==> src/rtl/param_stack_if.sv <==
// Bus bundle for param_stack: push/pop/clear requests in, popped data, peek and occupancy flags out.
interface param_stack_if #(
  parameter int WordSize    = 8,
  parameter int AddressSize = 3
);
  logic [WordSize-1:0]  Data_In;
  logic                 push;
  logic                 pop;
  logic                 clear;
  logic [WordSize-1:0]  Data_Out;
  logic                 Valid;
  logic [WordSize-1:0]  Top;
  logic [AddressSize:0] Count;
  logic                 Full;
  logic                 Empty;
  logic                 AlmostFull;
  logic                 Error;

  modport master (
    output Data_In, push, pop, clear,
    input  Data_Out, Valid, Top, Count, Full, Empty, AlmostFull, Error
  );

  modport slave (
    input  Data_In, push, pop, clear,
    output Data_Out, Valid, Top, Count, Full, Empty, AlmostFull, Error
  );
endinterface

==> src/rtl/param_stack.sv <==
// LIFO stack of 2^AddressSize words with replace/bypass on simultaneous push+pop.
module param_stack #(
  parameter int WordSize        = 8,
  parameter int AddressSize     = 3,
  parameter int AlmostFullLevel = (1 << AddressSize) - 2
) (
  input logic        Clk,
  input logic        RstN,
  param_stack_if.slave bus
);
  localparam int Depth = 1 << AddressSize;
  localparam logic [AddressSize:0] CountOne   = (AddressSize+1)'(1);
  localparam logic [AddressSize:0] DepthCount = CountOne << AddressSize;
  localparam logic [AddressSize:0] AfLevel    = (AddressSize+1)'(AlmostFullLevel);

  logic [WordSize-1:0]    mem [Depth];
  logic [AddressSize:0]   count_q;
  logic [WordSize-1:0]    data_out_q;
  logic                   valid_q;
  logic                   error_q;
  logic [AddressSize-1:0] top_idx;
  logic                   full;
  logic                   empty;

  // Flags derive from the count register so they can never disagree with it.
  assign full    = (count_q == DepthCount);
  assign empty   = (count_q == '0);
  assign top_idx = count_q[AddressSize-1:0] - AddressSize'(1);

  assign bus.Count      = count_q;
  assign bus.Full       = full;
  assign bus.Empty      = empty;
  assign bus.AlmostFull = (count_q >= AfLevel);
  assign bus.Data_Out   = data_out_q;
  assign bus.Valid      = valid_q;
  assign bus.Error      = error_q;
  assign bus.Top        = empty ? '0 : mem[top_idx];

  always_ff @(posedge Clk or negedge RstN) begin
    if (!RstN) begin
      count_q    <= '0;
      data_out_q <= '0;
      valid_q    <= 1'b0;
      error_q    <= 1'b0;
    end else begin
      valid_q <= 1'b0;
      error_q <= 1'b0;
      if (bus.clear) begin
        count_q <= '0;
      end else begin
        unique case ({bus.push, bus.pop})
          2'b10: begin
            if (full) error_q <= 1'b1;
            else      count_q <= count_q + CountOne;
          end
          2'b01: begin
            if (empty) begin
              error_q <= 1'b1;
            end else begin
              data_out_q <= mem[top_idx];
              count_q    <= count_q - CountOne;
              valid_q    <= 1'b1;
            end
          end
          // Simultaneous push+pop swaps the top entry, or passes straight through when empty.
          2'b11: begin
            data_out_q <= empty ? bus.Data_In : mem[top_idx];
            valid_q    <= 1'b1;
          end
          default: ;
        endcase
      end
    end
  end

  // Storage is deliberately unreset; stale words are hidden once Count is zero.
  always_ff @(posedge Clk) begin
    if (!bus.clear) begin
      if (bus.push && !bus.pop && !full)
        mem[count_q[AddressSize-1:0]] <= bus.Data_In;
      else if (bus.push && bus.pop && !empty)
        mem[top_idx] <= bus.Data_In;
    end
  end
endmodule

==> src/flat_wrapper.sv <==
// flat-port wrapper written by rule: the top's interface ports become plain ports
module param_stack_flat 
#(
  parameter int WordSize        = 8,
  parameter int AddressSize     = 3,
  parameter int AlmostFullLevel = (1 << AddressSize) - 2
)
  (Clk, RstN, bus_Data_In, bus_push, bus_pop, bus_clear, bus_Data_Out, bus_Valid, bus_Top, bus_Count, bus_Full, bus_Empty, bus_AlmostFull, bus_Error);
  param_stack_if #(.WordSize(WordSize), .AddressSize(AddressSize)) bus_i ();
  input logic Clk;
  input logic RstN;
  input wire logic [$bits(bus_i.Data_In)-1:0] bus_Data_In;
  input wire logic [$bits(bus_i.push)-1:0] bus_push;
  input wire logic [$bits(bus_i.pop)-1:0] bus_pop;
  input wire logic [$bits(bus_i.clear)-1:0] bus_clear;
  output wire logic [$bits(bus_i.Data_Out)-1:0] bus_Data_Out;
  output wire logic [$bits(bus_i.Valid)-1:0] bus_Valid;
  output wire logic [$bits(bus_i.Top)-1:0] bus_Top;
  output wire logic [$bits(bus_i.Count)-1:0] bus_Count;
  output wire logic [$bits(bus_i.Full)-1:0] bus_Full;
  output wire logic [$bits(bus_i.Empty)-1:0] bus_Empty;
  output wire logic [$bits(bus_i.AlmostFull)-1:0] bus_AlmostFull;
  output wire logic [$bits(bus_i.Error)-1:0] bus_Error;
  assign bus_i.Data_In = bus_Data_In;
  assign bus_i.push = bus_push;
  assign bus_i.pop = bus_pop;
  assign bus_i.clear = bus_clear;
  assign bus_Data_Out = bus_i.Data_Out;
  assign bus_Valid = bus_i.Valid;
  assign bus_Top = bus_i.Top;
  assign bus_Count = bus_i.Count;
  assign bus_Full = bus_i.Full;
  assign bus_Empty = bus_i.Empty;
  assign bus_AlmostFull = bus_i.AlmostFull;
  assign bus_Error = bus_i.Error;
  param_stack #(.WordSize(WordSize), .AddressSize(AddressSize), .AlmostFullLevel(AlmostFullLevel)) u_core (.Clk(Clk), .RstN(RstN), .bus(bus_i));
endmodule
==> config.mk <==
export PLATFORM = asap7
export DESIGN_NAME = param_stack_flat
export DESIGN_NICKNAME = d
export VERILOG_FILES = /design/src/rtl/param_stack_if.sv /design/src/rtl/param_stack.sv /design/src/flat_wrapper.sv
export SDC_FILE = /design/constraint.sdc
export NUM_CORES = 1
export LEC_CHECK = 0
export BUFFER_PORTS_ARGS = -buffer_cell BUFx2_ASAP7_75t_R
export CORE_ASPECT_RATIO = 1.4
export CORE_MARGIN = 2
export CORE_UTILIZATION = 60
export CORNER = BC
export DETAILED_ROUTE_END_ITERATION = 12
export PLACE_DENSITY = 0.84
export SYNTH_ARGS = -nofsm -noshare
export SYNTH_HDL_FRONTEND = slang
export SYNTH_SLANG_ARGS = --single-unit
==> constraint.sdc <==
# times in ps, capacitances in fF
create_clock -name Clk -period 270 [get_ports Clk]
set_input_delay 13.5 -clock Clk [delete_from_list [all_inputs] [get_ports Clk]]
set_output_delay 13.5 -clock Clk [all_outputs]
set_load 2 [all_outputs]
==> results of run 1 <==
sequential cells by signal (all words and copies together), names as in the netlist:
register             flops
u_core.mem              64
u_core.bus.Data_Out      8
u_core.bus.Count         4
u_core.bus.Error         1
u_core.bus.Valid         1
Yosys cell counts, types with 2 or more instances:
| master | count |
|---|---|
| NOR2x1 | 12 |
| OR5x1 | 2 |
| INVx3 | 2 |
| OA222x2 | 6 |
| XNOR2x2 | 4 |
| INVx1 | 34 |
| OA22x2 | 6 |
| OA211x2 | 12 |
| AND3x1 | 7 |
| INVx2 | 3 |
| OR2x2 | 6 |
| OA21x2 | 62 |
| AO21x1 | 25 |
| NAND2x2 | 2 |
| BUFx2 | 10 |
| BUFx6f | 6 |
| NAND3x1 | 5 |
| NAND2x1 | 76 |
| DFFHQNx1 | 64 |
| OAI22x1 | 7 |
| AND2x2 | 20 |
| OR3x1 | 13 |
| OR4x1 | 5 |
| AND4x1 | 9 |
| BUFx3 | 16 |
| DFFASRHQNx1 | 14 |
| BUFx4f | 6 |
| OAI21x1 | 6 |
cell type report:
type / count / share of cell area (%)
Multi-Input combinational cell: 291 / 45.7
Tap cell: 86 / 3.86
Tie cell: 14 / 0.944
Inverter: 39 / 2.79
Clock buffer: 14 / 2.92
Sequential cell: 78 / 36.9
Clock inverter: 2 / 0.180
Timing Repair Buffer: 57 / 6.70
stage by stage:
stage,std cells,setup slack [ps],area [µm²],total power [W]
after global placement,550,36.9,61.7,0.00158
after detailed placement,550,35.8,61.7,0.00159
after global routing,581,4.02,64.9,0.00197
after CTS,579,0.613,64.7,0.00191
after floorplan,461,64.5,60.0,0.00148
final,581,10.3,64.9,0.00192
metal layers:
metal	vias to the layer above	global-route usage [%]	part of all wire, %
M7	-	0	0
M6	0	0	0
M5	0	2.57	2.9
M4	32	1.58	8.9
M3	230	15.6	52
M2	2227	16.4	36
M1	1565	-	-
critical path: cells and delay by family, from the launching register on:
family / cells / cell delay (ps)
AO/OA/AOI/OAI: 1 / 25
AND/OR/NAND/NOR: 3 / 51
flip-flops: 1 / 50
buffers and inverters: 3 / 68
where the power goes:
part	leakage [nW]	total [W]	internal [W]	switching, W
clock	1.65	0.000332	0.000179	0.000153
sequential	10.3	0.000825	0.000704	0.000121
combinational	28.2	0.000760	0.000428	0.000333
final timing paths:
kind                                        startpoint  depth (start not counted)                      to  slack, ps
worst min register to register  u_core.bus.Data_Out[0]                          1  u_core.bus.Data_Out[0]         39
worst max-delay path               u_core.bus.Count[2]                          7              bus_Top[0]         10
worst max register to register     u_core.bus.Count[0]                          6  u_core.bus.Data_Out[5]         33
min in group asynchronous                         RstN                          4     u_core.bus.Count[3]          2
max in group asynchronous                         RstN                          4  u_core.bus.Data_Out[6]        254
worst min-delay path                         bus_clear                          3     u_core.bus.Count[3]          2
kinds of logic (layout without fill, tap and decap cells):
kind of cell | Yosys count | in the layout | synth area share, %
simple gates | 159 | 159 | 25.0
compound gates | 126 | 126 | 23.2
flops | 78 | 78 | 40.3
buf+inv | 78 | 112 | 9.72
xor+xnor | 5 | 5 | 1.37
fa+ha+maj | 1 | 1 | 0.343
other cells | 1 | 14 | 0.0736
what timing repair did:
action | 4_1_cts | 5_1_grt
hold buffers | 11 | 0
setup endpoints to repair | 8 | 6
setup buffers | 2 | 2
hold endpoints to repair | 84 | 0
==> impl_metrics.env, run 1 <==
export IMPL_status="finished clean"
export IMPL_overflow=0
export IMPL_die_height_um=15.8
export IMPL_track_usage_pct=7.47
export IMPL_numClockSinks=78
export IMPL_drv_slew=0
export IMPL_ys_seq_area_share_pct=40.3
export IMPL_ys_types=36
export IMPL_worstSetupEndpointType="primary output"
export IMPL_rsz0062_at_grt="false"
export IMPL_ys_ff_latch=78
export IMPL_grt_first_pass_wirelength_um=1880
export IMPL_crit_chain="INVx1, BUFx3, OR2x2, OA222x2, NAND3x1, AND2x2, BUFx2"
export IMPL_holdCritPathClass="input port to flop"
export IMPL_critical_path_arrival_ps=246
export IMPL_hpwl_um=876
export IMPL_htreeDepth=3
export IMPL_tightestPinTransition_ps=115
export IMPL_cpPeakStageDelay_ps=50
export IMPL_fin_crit_ps=260
export IMPL_drc=0
export IMPL_core_um2=96.5
export IMPL_clk_pin_slew_ps=18
export IMPL_ir_drop_mv=8.89
export IMPL_wl_m2_um=433
export IMPL_synth_top_cell_by_area="DFFHQNx1"
export IMPL_area_growth_pct=9.20
export IMPL_avgSynthCellArea_um2=0.133
export IMPL_leakage_nw=40.1
export IMPL_numPortBuffers=37
export IMPL_worstSetupStartpointType="flop"
export IMPL_maxSlewHeadroom_pct=64.1
export IMPL_grt_max_degree=36
export IMPL_wl_m3_um=612
export IMPL_vias=4054
export IMPL_cts_tree="done"
export IMPL_vias_per_cell=6.98
export IMPL_multi_input_area_um2=29.6
export IMPL_synthCells=448
export IMPL_fin_tns_setup_ps=0
export IMPL_cp_slowest_cell="DFFASRHQNx1"
export IMPL_ant_nets=0
export IMPL_netlist_area_leader_share_pct=31.4
export IMPL_hold_viol_final=0
export IMPL_ys_top_cells_by_area="DFFHQNx1 (31%), NAND2x1 (11%), OA21x2 (11%), DFFASRHQNx1 (8.9%), AO21x1 (3.7%)"
export IMPL_cts_buffer_depth=2
export IMPL_setup_violations=0
export IMPL_clock_root_buffer="BUFx4"
export IMPL_crit_required_ps=257
export IMPL_grt_pass1_vias=3684
export IMPL_die_area_um2=196
export IMPL_wl_per_cell_um=2.04
export IMPL_final_common_cell="NAND2x1"
export IMPL_power_density_nw_per_um2=29500
export IMPL_dominantRegCellSynth="DFFHQNx1"
export IMPL_async_flop_share_pct=17.9
export IMPL_insertion_delay_ps=48
export IMPL_most_common_layout_cells="NAND2x1 (76), DFFHQNx1 (64), OA21x2 (62)"
export IMPL_fmax_ghz=3.85
export IMPL_drv_cap=0
export IMPL_rows=43
export IMPL_io_pins=38
export IMPL_fin_skew_ps=3.35
export IMPL_fin_crit_sh_pct=96.2
export IMPL_gp_congestion=0.568
export IMPL_fin_nets=504
export IMPL_drt_iter0_markers=127
export IMPL_initial_core_util_pct=61.6
export IMPL_drtPass1Iterations=4
export IMPL_fill_cells=496
export IMPL_n_antenna_cell=0
export IMPL_holdWs_ps=1.72
export IMPL_fin_util_pct=67.2
export IMPL_layout_drive_gt1_share_pct=39.8
export IMPL_netlist_area_um2=59.4
export IMPL_cts_buffers_inserted=9
export IMPL_ff_latch_area_um2=24.0
export IMPL_path_max_fanout=11
export IMPL_synth_warnings=1
export IMPL_worstSetupPathType="flop to primary output"
export IMPL_wl_m4_um=106
export IMPL_cts_resized=0
export IMPL_finalWirelength_um=1190
export IMPL_die_w_um=12.4
Note: power is estimated with default switching activity, not from simulation.
==> run 2: changes to the inputs <==
--- a/config.mk
+++ b/config.mk
@@ -5,13 +5,13 @@
 export SDC_FILE = /design/constraint.sdc
 export NUM_CORES = 1
 export LEC_CHECK = 0
-export BUFFER_PORTS_ARGS = -buffer_cell BUFx2_ASAP7_75t_R
 export CORE_ASPECT_RATIO = 1.4
 export CORE_MARGIN = 2
-export CORE_UTILIZATION = 60
+export CORE_UTILIZATION = 63
 export CORNER = BC
 export DETAILED_ROUTE_END_ITERATION = 12
-export PLACE_DENSITY = 0.84
+export DONT_BUFFER_PORTS = 1
+export PLACE_DENSITY = 0.83
 export SYNTH_ARGS = -nofsm -noshare
 export SYNTH_HDL_FRONTEND = slang
 export SYNTH_SLANG_ARGS = --single-unit
==> run 2 against run 1 <==
Non-clock buffer count down 9. Sequential share of layout area up 0.49 points. Maximum frequency up 2.4%. Design area down 1.3%. Sequential power about the same. Clock-buffer cell count down 2. Critical path depth down 1. Worst hold slack better by 0.69 ps. Sequential cell count unchanged. Total power down 3.7%. Register-to-register slack better by 6 ps. Critical path type unchanged. Largest power group unchanged.
==> impl_metrics.env, run 2 (same netlist as run 1, synthesis figures left out) <==
export IMPL_wl_per_cell_um=2.10
export IMPL_fin_skew_ps=3.04
export IMPL_rr_startpoint="u_core.bus.Count[2]"
export IMPL_vias=4012
export IMPL_tightestPinTransition_ps=110
export IMPL_ant_nets=0
export IMPL_ir_drop_mv=7.61
export IMPL_core_um2=90.3
export IMPL_wl_m4_um=129
export IMPL_vias_per_cell=7.06
export IMPL_hpwl_um=822
export IMPL_rows=41
export IMPL_grt_max_degree=32
export IMPL_setup_violations=0
export IMPL_fin_nets=495
export IMPL_hold_start="bus_Data_In[5]"
export IMPL_io_pins=38
export IMPL_stdcell_count=568
export IMPL_die_w_um=12.2
export IMPL_top_layer="M5"
export IMPL_most_common_layout_cells="NAND2x1 (76), DFFHQNx1 (64), OA21x2 (62)"
export IMPL_holdCritPathClass="input port to flop"
export IMPL_worstSetupStartpointType="flop"
export IMPL_maxSlewHeadroom_pct=65.7
export IMPL_r2r_slack_ps=38
export IMPL_grt_first_pass_wirelength_um=1870
export IMPL_cts_tree="done"
export IMPL_leakage_nw=40.1
export IMPL_dp_cells=511
export IMPL_wl_m2_um=387
export IMPL_die_area_um2=189
export IMPL_hold_viol_final=0
export IMPL_crit_required_ps=257
export IMPL_rr_endpoint="u_core.bus.Data_Out[5]"
export IMPL_worstSetupPathType="flop to primary output"
export IMPL_n_antenna_cell=0
export IMPL_cp_slowest_cell="DFFASRHQNx1"
export IMPL_fin_tns_setup_ps=0
export IMPL_status="finished clean"
export IMPL_numPortBuffers=0
export IMPL_path_max_fanout=31
export IMPL_largest_reg_flops=64
export IMPL_rsz0062_at_grt="false"
export IMPL_power_density_nw_per_um2=28800
export IMPL_area_growth_pct=7.78
export IMPL_drc=0
export IMPL_crit_chain="BUFx6f, AND2x2, AO21x1, OA222x2, NAND3x1, AND2x2"
export IMPL_htreeDepth=3
export IMPL_fill_cells=439
export IMPL_die_height_um=15.5
export IMPL_cts_buffer_depth=2
export IMPL_drv_slew=0
export IMPL_grt_pass1_vias=3673
export IMPL_whs_endpoint="u_core.mem[0][5]"
export IMPL_fin_crit_sh_pct=93.9
export IMPL_hold_path_cell_count=3
export IMPL_insertion_delay_ps=48
export IMPL_worstSetupEndpointType="primary output"
export IMPL_critical_path_arrival_ps=240
export IMPL_track_usage_pct=7.63
export IMPL_initial_core_util_pct=65.8
export IMPL_clock_root_buffer="BUFx4"
export IMPL_drtPass1Iterations=4
export IMPL_cp_common_cell="AND2x2"
export IMPL_regMostFlops="u_core.mem"
export IMPL_numClockSinks=78
export IMPL_cpPeakStageDelay_ps=57
export IMPL_fmax_ghz=3.94
export IMPL_overflow=0
export IMPL_r2r_cells=6
export IMPL_drv_cap=0
export IMPL_fin_crit_ps=254
export IMPL_wl_m3_um=636
export IMPL_drt_iter0_markers=109
export IMPL_cts_buffers_inserted=9
export IMPL_clk_pin_slew_ps=18
export IMPL_final_common_cell="NAND2x1"
export IMPL_finalWirelength_um=1190
export IMPL_gp_congestion=0.550
export IMPL_layout_drive_gt1_share_pct=38.9
run 2: worst max-delay path by stage:
stage / start / end / slack, ps / cells past startpoint
after floorplan: u_core.bus.Count[1] / u_core.bus.Count[2] / 64 / 8
after global placement: u_core.bus.Count[0] / u_core.mem[1][2] / 40 / 5
after detailed placement: u_core.bus.Count[1] / u_core.mem[0][1] / 34 / 5
after CTS: u_core.bus.Count[1] / bus_Top[0] / 6 / 5
after global routing: u_core.bus.Count[1] / bus_Top[0] / 9 / 6
final: u_core.bus.Count[1] / bus_Top[1] / 16 / 6
run 2: through the flow:
step | total power, W | area [µm²] | hold WS (ps) | utilization [%] | worst slack (ps)
3_5_place_dp | 0.00152 | 59.1 | -3.00 | 65.5 | 34.1
6_report | 0.00185 | 64.0 | 2.41 | 71.0 | 16.4
4_1_cts | 0.00184 | 63.6 | 0.159 | 70.4 | 5.72
2_1_floorplan | 0.00148 | 60.0 | -3.40 | - | 64.5
3_3_place_gp | 0.00151 | 59.1 | -2.96 | 65.5 | 39.7
5_1_grt | 0.00190 | 64.0 | 0.884 | 71.0 | 8.75
run 2: worst max-delay path: cells and delay by family, from the launching register on:
family	cells	cell delay (ps)
buffers and inverters	1	27
AO/OA/AOI/OAI	2	42
AND/OR/NAND/NOR	3	57
flip-flops	1	57
run 2: power breakdown:
part	internal, W	switching [W]
Sequential	0.000704	0.000119
Clock	0.000147	0.000159
Combinational	0.000397	0.000319
run 2: layout make-up:
cell class              count  area, µm²  area share, %
well taps                  82       2.39           3.73
multi-input cells         291       29.6           46.3
repair buffers             48       3.78           5.90
tie cells                  14      0.612          0.956
inverters                  39       1.82           2.85
clock inverters             4      0.335          0.524
flip-flops and latches     78       24.0           37.4
clock buffers              12       1.50           2.34
run 2: per-layer routing:
layer | GRT usage [%] | up-vias
M1 | - | 1547
M2 | 15.3 | 2175
M3 | 16.5 | 251
M4 | 2.77 | 39
M5 | 2.29 | 0
M6 | 0 | 0
M7 | 0 | -
run 2: repair_timing:
item                                   4_1_cts  5_1_grt
setup endpoints to repair                    0        4
setup buffers                                0        4
hold buffers                                36        1
endpoints found under the hold margin       92        2
gates resized for setup                      0        1
==> run 3: changes to the inputs <==
--- a/config.mk
+++ b/config.mk
@@ -5,13 +5,15 @@
 export SDC_FILE = /design/constraint.sdc
 export NUM_CORES = 1
 export LEC_CHECK = 0
+export ABC_AREA = 1
 export CORE_ASPECT_RATIO = 1.4
 export CORE_MARGIN = 2
-export CORE_UTILIZATION = 63
+export CORE_UTILIZATION = 64
 export CORNER = BC
 export DETAILED_ROUTE_END_ITERATION = 12
 export DONT_BUFFER_PORTS = 1
-export PLACE_DENSITY = 0.83
+export PLACE_DENSITY = 0.84
+export SLEW_MARGIN = 10
 export SYNTH_ARGS = -nofsm -noshare
 export SYNTH_HDL_FRONTEND = slang
 export SYNTH_SLANG_ARGS = --single-unit
==> run 3 against run 2 <==
Synthesized area grew 30%. Clock-buffer cell count increased by 3. Non-clock buffer count shrank 10. Largest cell class unchanged. Sequential share of layout area fell by 7.9 points. Design area grew 27%. Total power rose by 22%. Synthesized cell count rose by 33%.
==> impl_metrics.env, run 3 <==
export IMPL_status="finished clean"
export IMPL_netlist_area_um2=77.3
export IMPL_place_ws_ps=14.8
export IMPL_final_common_cell="NAND2x1"
export IMPL_initial_core_util_pct=66.0
export IMPL_area_growth_pct=5.05
export IMPL_crit_required_ps=257
export IMPL_insertion_delay_ps=47
export IMPL_path_max_fanout=12
export IMPL_gp_congestion=0.580
export IMPL_drv_slew=0
export IMPL_p_total_w=0.00226
export IMPL_ir_drop_mv=6.44
export IMPL_hpwl_um=1140
export IMPL_setup_violations=0
export IMPL_htreeDepth=3
export IMPL_fin_crit_sh_pct=96.8
export IMPL_worstSetupEndpointType="primary output"
export IMPL_clock_root_buffer="BUFx4"
export IMPL_ys_seq_area_share_pct=31.0
export IMPL_synthCells=594
export IMPL_cts_tree="done"
export IMPL_netlist_top_cells_count="NAND2x1 (107), INVx1 (94), OAI21x1 (82), NAND3x1 (76), DFFHQNx1 (64)"
export IMPL_synth_top_cell_by_area="DFFHQNx1"
export IMPL_overflow=0
export IMPL_ant_nets=0
export IMPL_crit_start="u_core.bus.Count[0]"
export IMPL_die_area_um2=226
export IMPL_vias=4981
export IMPL_cpPeakStageDelay_ps=51
export IMPL_track_usage_pct=8.25
export IMPL_ys_ff_latch=78
export IMPL_crit_chain="BUFx3, INVx1, BUFx4f, AOI22x1, NAND2x1, NAND3x1, AND3x1"
export IMPL_drc=0
export IMPL_rr_startpoint="u_core.bus.Count[0]"
export IMPL_power_density_nw_per_um2=27800
export IMPL_fill_cells=590
export IMPL_r2r_cells=8
export IMPL_die_height_um=17.0
export IMPL_fin_skew_ps=3.19
export IMPL_core_um2=117
export IMPL_fin_crit_ps=261
export IMPL_regMostFlops="u_core.mem"
export IMPL_grt_max_degree=33
export IMPL_drt_iter0_markers=97
export IMPL_ys_types=28
export IMPL_n_antenna_cell=0
export IMPL_largest_reg_flops=64
export IMPL_async_flop_share_pct=17.9
export IMPL_worstSetupStartpointType="flop"
export IMPL_netlist_area_leader_share_pct=24.1
export IMPL_final_cell_area_um2=81.2
export IMPL_holdCritPathClass="input port to async pin"
export IMPL_leakage_nw=46.6
export IMPL_hold_viol_final=0
export IMPL_finalWirelength_um=1490
export IMPL_fin_nets=628
export IMPL_tightestPinTransition_ps=113
export IMPL_critical_path_arrival_ps=248
export IMPL_maxSlewHeadroom_pct=64.6
export IMPL_cts_buffer_depth=2
export IMPL_r2r_slack_ps=16
export IMPL_layout_drive_gt1_share_pct=13.9
export IMPL_clk_pin_slew_ps=19
export IMPL_holdWs_ps=2.52
export IMPL_wl_per_cell_um=2.09
export IMPL_fin_tns_setup_ps=0
export IMPL_fmax_ghz=3.83
export IMPL_rsz0062_at_grt="false"
export IMPL_avgSynthCellArea_um2=0.130
export IMPL_worstSetupPathType="flop to primary output"
export IMPL_yosysMostFrequentCell="NAND2x1"
export IMPL_rr_endpoint="u_core.mem[4][4]"
export IMPL_cts_buffers_inserted=9
export IMPL_rows=47
export IMPL_cp_slowest_cell="DFFASRHQNx1"
export IMPL_numPortBuffers=0
export IMPL_synth_warnings=1
export IMPL_dpl_cell_area_um2=77.7
export IMPL_layout_setup_ws_ps=8.70
export IMPL_most_common_layout_cells="NAND2x1 (107), INVx1 (94), OAI21x1 (82)"
export IMPL_grt_first_pass_wirelength_um=2390
export IMPL_numClockSinks=78
export IMPL_drv_cap=0
export IMPL_grt_pass1_vias=4649
export IMPL_io_pins=38
export IMPL_vias_per_cell=6.99
export IMPL_cts_setup_buffers=0
export IMPL_dominantRegCellSynth="DFFHQNx1"
export IMPL_die_w_um=13.3
export IMPL_ys_top_cells_by_area="DFFHQNx1 (24%), NAND3x1 (16%), OAI21x1 (12%), NAND2x1 (12%), DFFASRHQNx1 (6.9%)"
export IMPL_drtPass1Iterations=4
run 3: cell type report:
type                    count  area (µm²)  area share, %
multi-input cells         376        44.2           54.5
clock buffers              15        1.98           2.44
repair buffers             38        3.28           4.04
well taps                  94        2.74           3.37
inverters                  97        4.34           5.35
clock inverters             1      0.0729         0.0897
tie cells                  14       0.612          0.754
flip-flops and latches     78        24.0           29.5
run 3: stage by stage:
step / instances / utilization (%)
3_3_place_gp: 678 / 66.3
6_report: 713 / 69.3
5_1_grt: 713 / 69.3
3_5_place_dp: 678 / 66.3
2_1_floorplan: 607 / -
4_1_cts: 713 / 69.2
run 3: how the worst max path moves through the flow:
stage,slack (ps),cells past startpoint,endpoint
after floorplan,28,9,u_core.mem[0][0]
after global placement,19,8,u_core.mem[1][6]
after detailed placement,15,8,u_core.mem[4][5]
after CTS,2,7,bus_Top[7]
after global routing,0.04,7,bus_Top[4]
final,9,7,bus_Top[4]
run 3: logic make-up (layout without fill, tap and decap cells):
logic type / after synthesis / in the layout / share of synthesized area (%)
AND/OR/NAND/NOR: 227 / 227 / 33.9
AO/OA/AOI/OAI: 144 / 144 / 22.2
buffers and inverters: 139 / 151 / 11.7
flip-flops: 78 / 78 / 31.0
XOR/XNOR: 4 / 4 / 0.830
adder cells (fa/ha/maj): 1 / 1 / 0.264
other: 1 / 14 / 0.0566
run 3: power breakdown:
part	switching, W	leakage (nW)	internal (W)
registers	0.000101	11.8	0.000759
logic	0.000711	33.1	0.000350
clock network	0.000153	1.70	0.000186
total	0.000965	46.6	0.00129
run 3: timing repair:
action | in CTS | in global routing
endpoints found under the setup margin | 0 | 8
hold buffers | 19 | 0
hold endpoints to repair | 91 | 0
gates resized for setup | 0 | 5
run 3: critical path: cells and delay by family, from the launching register on:
kind                   cells  cell delay [ps]
buffers and inverters      3               70
and+or+nand+nor            3               56
DFF                        1               51
AOI/OAI and AO/OA          1               18
run 3: layer usage:
| metal | part of all wire, % | up-vias | GRT usage, % | wire length, µm |
|---|---|---|---|---|
| M1 | - | 1927 | - | - |
| M2 | 33 | 2756 | 17.3 | 498 |
| M3 | 55 | 274 | 18.5 | 816 |
| M4 | 9.9 | 24 | 2.23 | 148 |
| M5 | 1.9 | 0 | 1.58 | 28 |
| M6 | 0 | 0 | 0 | 0 |
| M7 | 0 | - | 0 | 0 |
